**src/rtl/mod_ctrl_pkg.sv**
```systemverilog
// Shared definitions for the modulator select sequencer: register map, FSM states,
// waveform/modulation index constants.
package mod_ctrl_pkg;

    localparam logic [1:0] ADDR_CTRL  = 2'd0;
    localparam logic [1:0] ADDR_SEL   = 2'd1;
    localparam logic [1:0] ADDR_DWELL = 2'd2;
    localparam logic [1:0] ADDR_STAT  = 2'd3;

    typedef enum logic [1:0] {
        MANUAL = 2'd0,
        ARMED  = 2'd1,
        AUTO   = 2'd2
    } seq_state_e;

    localparam logic [7:0] SIG_SIN = 8'd0;
    localparam logic [7:0] SIG_COS = 8'd1;
    localparam logic [7:0] SIG_SQU = 8'd2;
    localparam logic [7:0] SIG_SAW = 8'd3;

    localparam logic [3:0] MOD_ASK  = 4'd0;
    localparam logic [3:0] MOD_BPSK = 4'd1;
    localparam logic [3:0] MOD_FSK  = 4'd2;

endpackage

```
**src/rtl/modulator_select_sequencer_if.sv**
```systemverilog
// Avalon-MM register port of the sequencer; master = bus host, slave = sequencer.
interface modulator_select_sequencer_if;

    logic [1:0]  address;
    logic        write;
    logic [31:0] writedata;
    logic        read;
    logic [31:0] readdata;

    modport master (
        output address,
        output write,
        output writedata,
        output read,
        input  readdata
    );

    modport slave (
        input  address,
        input  write,
        input  writedata,
        input  read,
        output readdata
    );

endinterface

```
**src/rtl/mod_sel_regfile.sv**
```systemverilog
// Avalon-MM decode, CTRL/SEL/DWELL storage and registered read mux (readLatency = 1).
module mod_sel_regfile
    import mod_ctrl_pkg::*;
#(
    parameter int unsigned DWELL_W = 16
) (
    input  logic                         clk,
    input  logic                         reset,
    modulator_select_sequencer_if.slave  avs,
    input  logic                         pending,
    input  logic                         auto_active,
    input  logic [7:0]                   active_sig,
    input  logic [3:0]                   active_mod,
    output logic                         auto_en,
    output logic                         sweep_mod,
    output logic [7:0]                   shadow_sig,
    output logic [3:0]                   shadow_mod,
    output logic [DWELL_W-1:0]           dwell,
    output logic                         ctrl_wr,
    output logic                         sel_wr,
    output logic                         wr_auto_en
);

    logic        dwell_wr;
    logic [31:0] rd_mux;
    logic        unused_wdata;

    assign unused_wdata = ^avs.writedata[31:12];

    always_comb begin
        ctrl_wr    = avs.write && (avs.address == ADDR_CTRL);
        sel_wr     = avs.write && (avs.address == ADDR_SEL);
        dwell_wr   = avs.write && (avs.address == ADDR_DWELL);
        wr_auto_en = avs.writedata[0];
    end

    always_comb begin
        rd_mux = 32'd0;
        unique case (avs.address)
            ADDR_CTRL:  rd_mux = {30'd0, sweep_mod, auto_en};
            ADDR_SEL:   rd_mux = {20'd0, shadow_mod, shadow_sig};
            ADDR_DWELL: rd_mux = 32'(dwell);
            ADDR_STAT:  rd_mux = {12'd0, active_mod, active_sig, 6'd0, auto_active, pending};
            default:    rd_mux = 32'd0;
        endcase
    end

    // Reads sample the pre-write contents, so a same-cycle read/write returns the old value.
    always_ff @(posedge clk) begin
        if (reset) begin
            auto_en      <= 1'b0;
            sweep_mod    <= 1'b0;
            shadow_sig   <= 8'd0;
            shadow_mod   <= 4'd0;
            dwell        <= DWELL_W'(1);
            avs.readdata <= 32'd0;
        end else begin
            if (ctrl_wr) begin
                auto_en   <= avs.writedata[0];
                sweep_mod <= avs.writedata[1];
            end
            if (sel_wr) begin
                shadow_sig <= avs.writedata[7:0];
                shadow_mod <= avs.writedata[11:8];
            end
            if (dwell_wr) begin
                dwell <= avs.writedata[DWELL_W-1:0];
            end
            if (avs.read) begin
                avs.readdata <= rd_mux;
            end
        end
    end

endmodule

```
**src/rtl/modulator_select_sequencer.sv**
```systemverilog
// Sequencer FSM: commits shadowed selections on phase_sync and optionally sweeps
// waveform/modulation every DWELL sync pulses.
module modulator_select_sequencer
    import mod_ctrl_pkg::*;
#(
    parameter int unsigned DWELL_W = 16,
    parameter int unsigned NUM_SIG = 4,
    parameter int unsigned NUM_MOD = 3
) (
    input  logic                         clk,
    input  logic                         reset,
    modulator_select_sequencer_if.slave  avs,
    input  logic                         phase_sync,
    output logic [7:0]                   signal_selector,
    output logic [3:0]                   modulation_selector,
    output logic                         commit_pulse
);

    seq_state_e           state;
    logic                 pending;
    logic [DWELL_W-1:0]   dwell_cnt;

    logic                 auto_en;
    logic                 sweep_mod;
    logic [7:0]           shadow_sig;
    logic [3:0]           shadow_mod;
    logic [DWELL_W-1:0]   dwell;
    logic                 ctrl_wr;
    logic                 sel_wr;
    logic                 wr_auto_en;

    logic [DWELL_W-1:0]   dwell_eff;
    logic                 step_due;
    logic                 sig_wrap;
    logic [7:0]           sig_step;
    logic [3:0]           mod_step;

    mod_sel_regfile #(
        .DWELL_W (DWELL_W)
    ) u_regfile (
        .clk         (clk),
        .reset       (reset),
        .avs         (avs),
        .pending     (pending),
        .auto_active (state == AUTO),
        .active_sig  (signal_selector),
        .active_mod  (modulation_selector),
        .auto_en     (auto_en),
        .sweep_mod   (sweep_mod),
        .shadow_sig  (shadow_sig),
        .shadow_mod  (shadow_mod),
        .dwell       (dwell),
        .ctrl_wr     (ctrl_wr),
        .sel_wr      (sel_wr),
        .wr_auto_en  (wr_auto_en)
    );

    // Out-of-range indices loaded from SEL act as a wrap point in the sweep.
    always_comb begin
        dwell_eff = (dwell == '0) ? DWELL_W'(1) : dwell;
        step_due  = ({1'b0, dwell_cnt} + 1'b1) >= {1'b0, dwell_eff};
        sig_wrap  = signal_selector >= 8'(NUM_SIG - 1);
        sig_step  = sig_wrap ? 8'd0 : signal_selector + 8'd1;
        mod_step  = modulation_selector;
        if (sweep_mod && sig_wrap) begin
            mod_step = (modulation_selector >= 4'(NUM_MOD - 1)) ? 4'd0
                                                               : modulation_selector + 4'd1;
        end
    end

    always_ff @(posedge clk) begin
        if (reset) begin
            state               <= MANUAL;
            pending             <= 1'b0;
            dwell_cnt           <= '0;
            signal_selector     <= 8'd0;
            modulation_selector <= 4'd0;
            commit_pulse        <= 1'b0;
        end else begin
            commit_pulse <= 1'b0;
            unique case (state)
                MANUAL: begin
                    if (sel_wr) begin
                        pending <= 1'b1;
                        state   <= ARMED;
                    end else if (ctrl_wr && wr_auto_en) begin
                        dwell_cnt <= '0;
                        state     <= AUTO;
                    end
                end
                ARMED: begin
                    if (phase_sync) begin
                        signal_selector     <= shadow_sig;
                        modulation_selector <= shadow_mod;
                        commit_pulse        <= 1'b1;
                        pending             <= sel_wr;
                        dwell_cnt           <= '0;
                        if (auto_en) begin
                            state <= AUTO;
                        end else if (!sel_wr) begin
                            state <= MANUAL;
                        end
                    end else if (sel_wr) begin
                        pending <= 1'b1;
                    end
                end
                AUTO: begin
                    if (phase_sync && pending) begin
                        signal_selector     <= shadow_sig;
                        modulation_selector <= shadow_mod;
                        commit_pulse        <= 1'b1;
                        dwell_cnt           <= '0;
                        pending             <= sel_wr;
                    end else begin
                        if (phase_sync) begin
                            if (step_due) begin
                                signal_selector     <= sig_step;
                                modulation_selector <= mod_step;
                                commit_pulse        <= 1'b1;
                                dwell_cnt           <= '0;
                            end else begin
                                dwell_cnt <= dwell_cnt + 1'b1;
                            end
                        end
                        if (sel_wr) begin
                            pending <= 1'b1;
                        end
                    end
                    if (ctrl_wr && !wr_auto_en) begin
                        state <= ((pending && !phase_sync) || sel_wr) ? ARMED : MANUAL;
                    end
                end
                default: state <= MANUAL;
            endcase
        end
    end

endmodule

```
**src/flat_wrapper.sv**
```systemverilog
// flat-port wrapper written by rule: the top's interface ports become plain ports
module modulator_select_sequencer_flat import mod_ctrl_pkg::*;
#(
    parameter int unsigned DWELL_W = 16,
    parameter int unsigned NUM_SIG = 4,
    parameter int unsigned NUM_MOD = 3
)
  (clk, reset, phase_sync, signal_selector, modulation_selector, commit_pulse, avs_address, avs_write, avs_writedata, avs_read, avs_readdata);
  modulator_select_sequencer_if avs_i ();
  input  logic clk;
  input  logic reset;
  input  logic phase_sync;
  output logic [7:0] signal_selector;
  output logic [3:0] modulation_selector;
  output logic commit_pulse;
  input wire logic [$bits(avs_i.address)-1:0] avs_address;
  input wire logic [$bits(avs_i.write)-1:0] avs_write;
  input wire logic [$bits(avs_i.writedata)-1:0] avs_writedata;
  input wire logic [$bits(avs_i.read)-1:0] avs_read;
  output wire logic [$bits(avs_i.readdata)-1:0] avs_readdata;
  assign avs_i.address = avs_address;
  assign avs_i.write = avs_write;
  assign avs_i.writedata = avs_writedata;
  assign avs_i.read = avs_read;
  assign avs_readdata = avs_i.readdata;
  modulator_select_sequencer #(.DWELL_W(DWELL_W), .NUM_SIG(NUM_SIG), .NUM_MOD(NUM_MOD)) u_core (.clk(clk), .reset(reset), .avs(avs_i), .phase_sync(phase_sync), .signal_selector(signal_selector), .modulation_selector(modulation_selector), .commit_pulse(commit_pulse));
endmodule
```
**config.mk**
```make
export PLATFORM = asap7
export DESIGN_NAME = modulator_select_sequencer_flat
export DESIGN_NICKNAME = d
export VERILOG_FILES = /design/src/rtl/mod_ctrl_pkg.sv /design/src/rtl/modulator_select_sequencer_if.sv /design/src/rtl/mod_sel_regfile.sv /design/src/rtl/modulator_select_sequencer.sv /design/src/flat_wrapper.sv
export SDC_FILE = /design/constraint.sdc
export NUM_CORES = 1
export LEC_CHECK = 0
export BUFFER_PORTS_ARGS = -buffer_cell BUFx3_ASAP7_75t_R
export CORE_UTILIZATION = 45
export CORNER = WC
export CTS_BUF_LIST = BUFx16f_ASAP7_75t_R
export DETAILED_ROUTE_END_ITERATION = 12
export PLACE_DENSITY_LB_ADDON = 0.12
export SYNTH_ARGS = -nofsm -noshare
export SYNTH_HDL_FRONTEND = slang
export SYNTH_SLANG_ARGS = --single-unit
```
**constraint.sdc**
```tcl
# times in ps, capacitances in fF
create_clock -name clk -period 610 [get_ports clk]
set_input_delay 91.5 -clock clk [delete_from_list [all_inputs] [get_ports clk]]
set_output_delay 91.5 -clock clk [all_outputs]
set_load 0.5 [all_outputs]
```
==> metrics.txt <==
Pins Over Slew Limit 0; relative slew slack 34.3%; endpoint type of the worst setup path flop; Max H-tree Level 3; final hold vios 0; FF+latch count, synth 82; post-synthesis simple-gate area fraction 20.8%; syn avg cell area 0.118 µm²; FF+latch area 23.9 µm²; Worst Hold End u_core.u_regfile.dwell[12]; die area 221 µm²; cell count after synthesis 634; Total Wirelength 1.60 mm; max cap viols 0; Buffers on Ports 55; insertion delay to the later sink of the worst-skew pair 67 ps; clock tree sinks 82; XOR/XNOR Fraction of Synth Area 3.01%; area of the multi-input gates 39.7 µm²; Via density 7.13; share of cells above drive strength 1 41.5%; Leak Pwr 1190 nW; core area 162 µm²; Clock power frac 45.5%; DIE WIDTH 14.9 µm; post-DP HPWL 1.18 mm; worst vdd ir 1.69 mV; Hold Crit Start avs_writedata[12]; Worst R2R Path Depth 10; RSZ-0062 raised after global routing true; largest family of logic cells by synthesized area compound AO/OA/AOI/OAI gates; switching part of the total 25.2%; ys flop type DFFHQNx1; die span in y 14.9 µm; post-synthesis adder-cell area fraction 0.176%; Reg clk slew, reported paths 18 ps; compound-gate portion of the synthesized area 29.1%; antenna cell count 0; Finish-stage setup viols 29; Finished Core Util 51.4%; boundary pin count 84; register area share after synthesis 32.1%; Worst R2R Setup Slack -49 ps; hold depth 2; minimum clock period 659 ps; Psw 0.0834 mW; vias in the first global route 4879; PwrDens 3970 nW/µm²; area grow syn2layout 12.0%; CP max FO 11; Cell Rows 47; largest net degree at the start of global routing 33; post-synth top area share 32.1%; CP required 672 ps; gpl congestion 0.586; Comb power frac 13.4%; starting DRC count in detailed routing 154; final period utilization 108%; setup ws final -48.7 ps; crit path kind reg -> reg; CTS tree built; CTS Root Buffer Type BUFx16f; top cell type by total area after synthesis DFFHQNx1; Hold Buf Count CTS 0; top post-synthesis cells by area DFFHQNx1 32%, BUFx2 9.1%, OA211x2 8.6%; routed length per instance 2.10 µm; DRT Pass-1 Iters 4; CTS Buf Count 9; Synth async-reset ratio 0%; CTS max path bufs 2; failing checks negative setup slack; Detail Route Antenna Nets 0; clk_skew 5.60 ps; Worst Tran Pin Value 210 ps; Synth Cell Area 74.5 µm²; critical path arrival 721 ps; Min-Delay Path Class in -> reg; Congestion Overflow GR 0; GR Util All Layers 8.61%; DRC viols 0; worst slack at placement -65.1 ps; first-pass GRT wire length 2.45 mm; via count 5434; Fmax 1520 MHz; reg2reg end u_core.dwell_cnt[2]; startpoint types flop; filler instances 872; RR Startpoint u_core.dwell_cnt[1]; internal power 0.246 mW; Nets 702; Initial Util 45.9%; Distinct cells, synth 37; Seq pwr share 41.1%; outcome finished with violations; Synth Warn # 1
[cells by family after synthesis]
family,count (synthesis)
and+or+nand+nor,170
AOI/OAI and AO/OA,187
DFF,82
xor gates and xnor gates,14
other,1
adders and majority gates,1
buffers and inverters,179
[flip-flops by register name, indices dropped and copies added (netlist names), 2 cells and up]
signal and flops:
u_core.state 2, u_core.signal_selector 8, u_core.u_regfile.shadow_sig 8, u_core.modulation_selector 4, u_core.u_regfile.avs.readdata 20, u_core.u_regfile.dwell 16, u_core.dwell_cnt 16, u_core.u_regfile.shadow_mod 4
[final cells by class]
class,instances,area share [%]
multi-input combinational,372,47.6
sequential,82,28.7
timing repair buffer,107,10.9
inverter,79,4.16
clock buffer,10,3.84
tap,94,3.29
clock inverter,6,0.944
tie,12,0.629
[per-layer routing]
metal	wire, µm	share of wire [%]	GRT usage (%)	up-vias
M3	737	46	16.1	264
M5	37	2.3	2.55	0
M7	0	0	0	-
M4	123	7.7	2.10	37
M6	0	0	0	0
M1	-	-	-	2166
M2	701	44	21.2	2967
[how the worst max path moves through the flow]
| stage | end | slack (ps) | from | depth (start not counted) |
|---|---|---|---|---|
| 2_1_floorplan | u_core.commit_pulse | -77 | u_core.dwell_cnt[1] | 12 |
| 3_3_place_gp | u_core.dwell_cnt[2] | -58 | u_core.dwell_cnt[1] | 11 |
| 3_5_place_dp | u_core.dwell_cnt[2] | -65 | u_core.dwell_cnt[1] | 11 |
| 4_1_cts | u_core.dwell_cnt[2] | -47 | u_core.dwell_cnt[0] | 11 |
| 5_1_grt | u_core.signal_selector[1] | -64 | u_core.dwell_cnt[3] | 10 |
| 6_report | u_core.dwell_cnt[2] | -49 | u_core.dwell_cnt[1] | 10 |
[power groups by stage]
| stage | clock (mW) | combinational (mW) | sequential, mW |
|---|---|---|---|
| floorplan | 0 | 0.0381 | 0.139 |
| global placement | 0 | 0.0428 | 0.139 |
| detailed placement | 0 | 0.0432 | 0.139 |
| CTS | 0.152 | 0.0437 | 0.136 |
| global route | 0.155 | 0.0466 | 0.136 |
| finish | 0.151 | 0.0442 | 0.136 |
[synthesized netlist by cell type, types with 2 or more instances]
library cell / instances
DFFHQNx1: 82
OR2x2: 5
AO21x1: 27
OR4x1: 5
OAI21x1: 8
OA21x2: 56
AO221x1: 5
OA31x2: 2
NAND2x1: 44
AOI211x1: 2
BUFx3: 5
AOI221x1: 3
XOR2x2: 8
OR3x1: 28
OA22x2: 5
BUFx6f: 2
NOR2x1: 38
AND3x1: 22
OAI22x1: 12
INVx1: 79
XNOR2x2: 6
OA211x2: 55
AND4x1: 9
AND5x1: 2
AOI21x1: 2
OR5x1: 3
OA33x2: 2
AND2x2: 10
AO32x1: 3
NOR3x1: 3
AO22x1: 3
BUFx2: 93
[placed cells by master, fill, tap and decap left out, types with 4 or more instances in the layout]
cell      instances
DFFHQNx1         82
INVx1            78
BUFx3            60
OA21x2           56
OA211x2          55
NAND2x1          44
BUFx2            41
NOR2x1           38
OR3x1            28
AO21x1           27
AND3x1           22
OAI22x1          12
TIELOx1          12
AND2x2           10
BUFx16f          10
AND4x1            9
OAI21x1           8
XOR2x2            8
XNOR2x2           6
OR4x1             5
OA22x2            5
OR2x2             5
AO221x1           5
BUFx6f            4
[critical path: stages, from the launching register on]
cell,delay (ps)
DFFHQNx1,79
OR5x1,102
OR4x1,71
OR4x1,67
MAJx2,48
AND2x2,31
OA211x2,52
AO32x1,68
BUFx6f,43
OA211x2,56
AO21x1,34
[timing repair]
| item | CTS | global route |
|---|---|---|
| cloned | 0 | 1 |
| gates resized for setup | 1 | 5 |
| pin swaps | 2 | 7 |
| setup buffers | 5 | 2 |
| setup endpoints to repair | 29 | 29 |
[per-stage QoR]
stage          instances  instance area [µm²]  power [mW]  setup TNS (ps)  hold WS, ps
6_report             762                 83.4       0.331           -1015         73.3
5_1_grt              762                 83.4       0.338           -1434         71.5
4_1_cts              759                 83.1       0.331            -898         71.6
3_5_place_dp         738                 78.6       0.183           -1411         83.2
3_3_place_gp         738                 78.6       0.182           -1194         82.1
2_1_floorplan        645                 75.3       0.177           -1986         78.5
No activity file was read; power rests on OpenSTA's default activity.
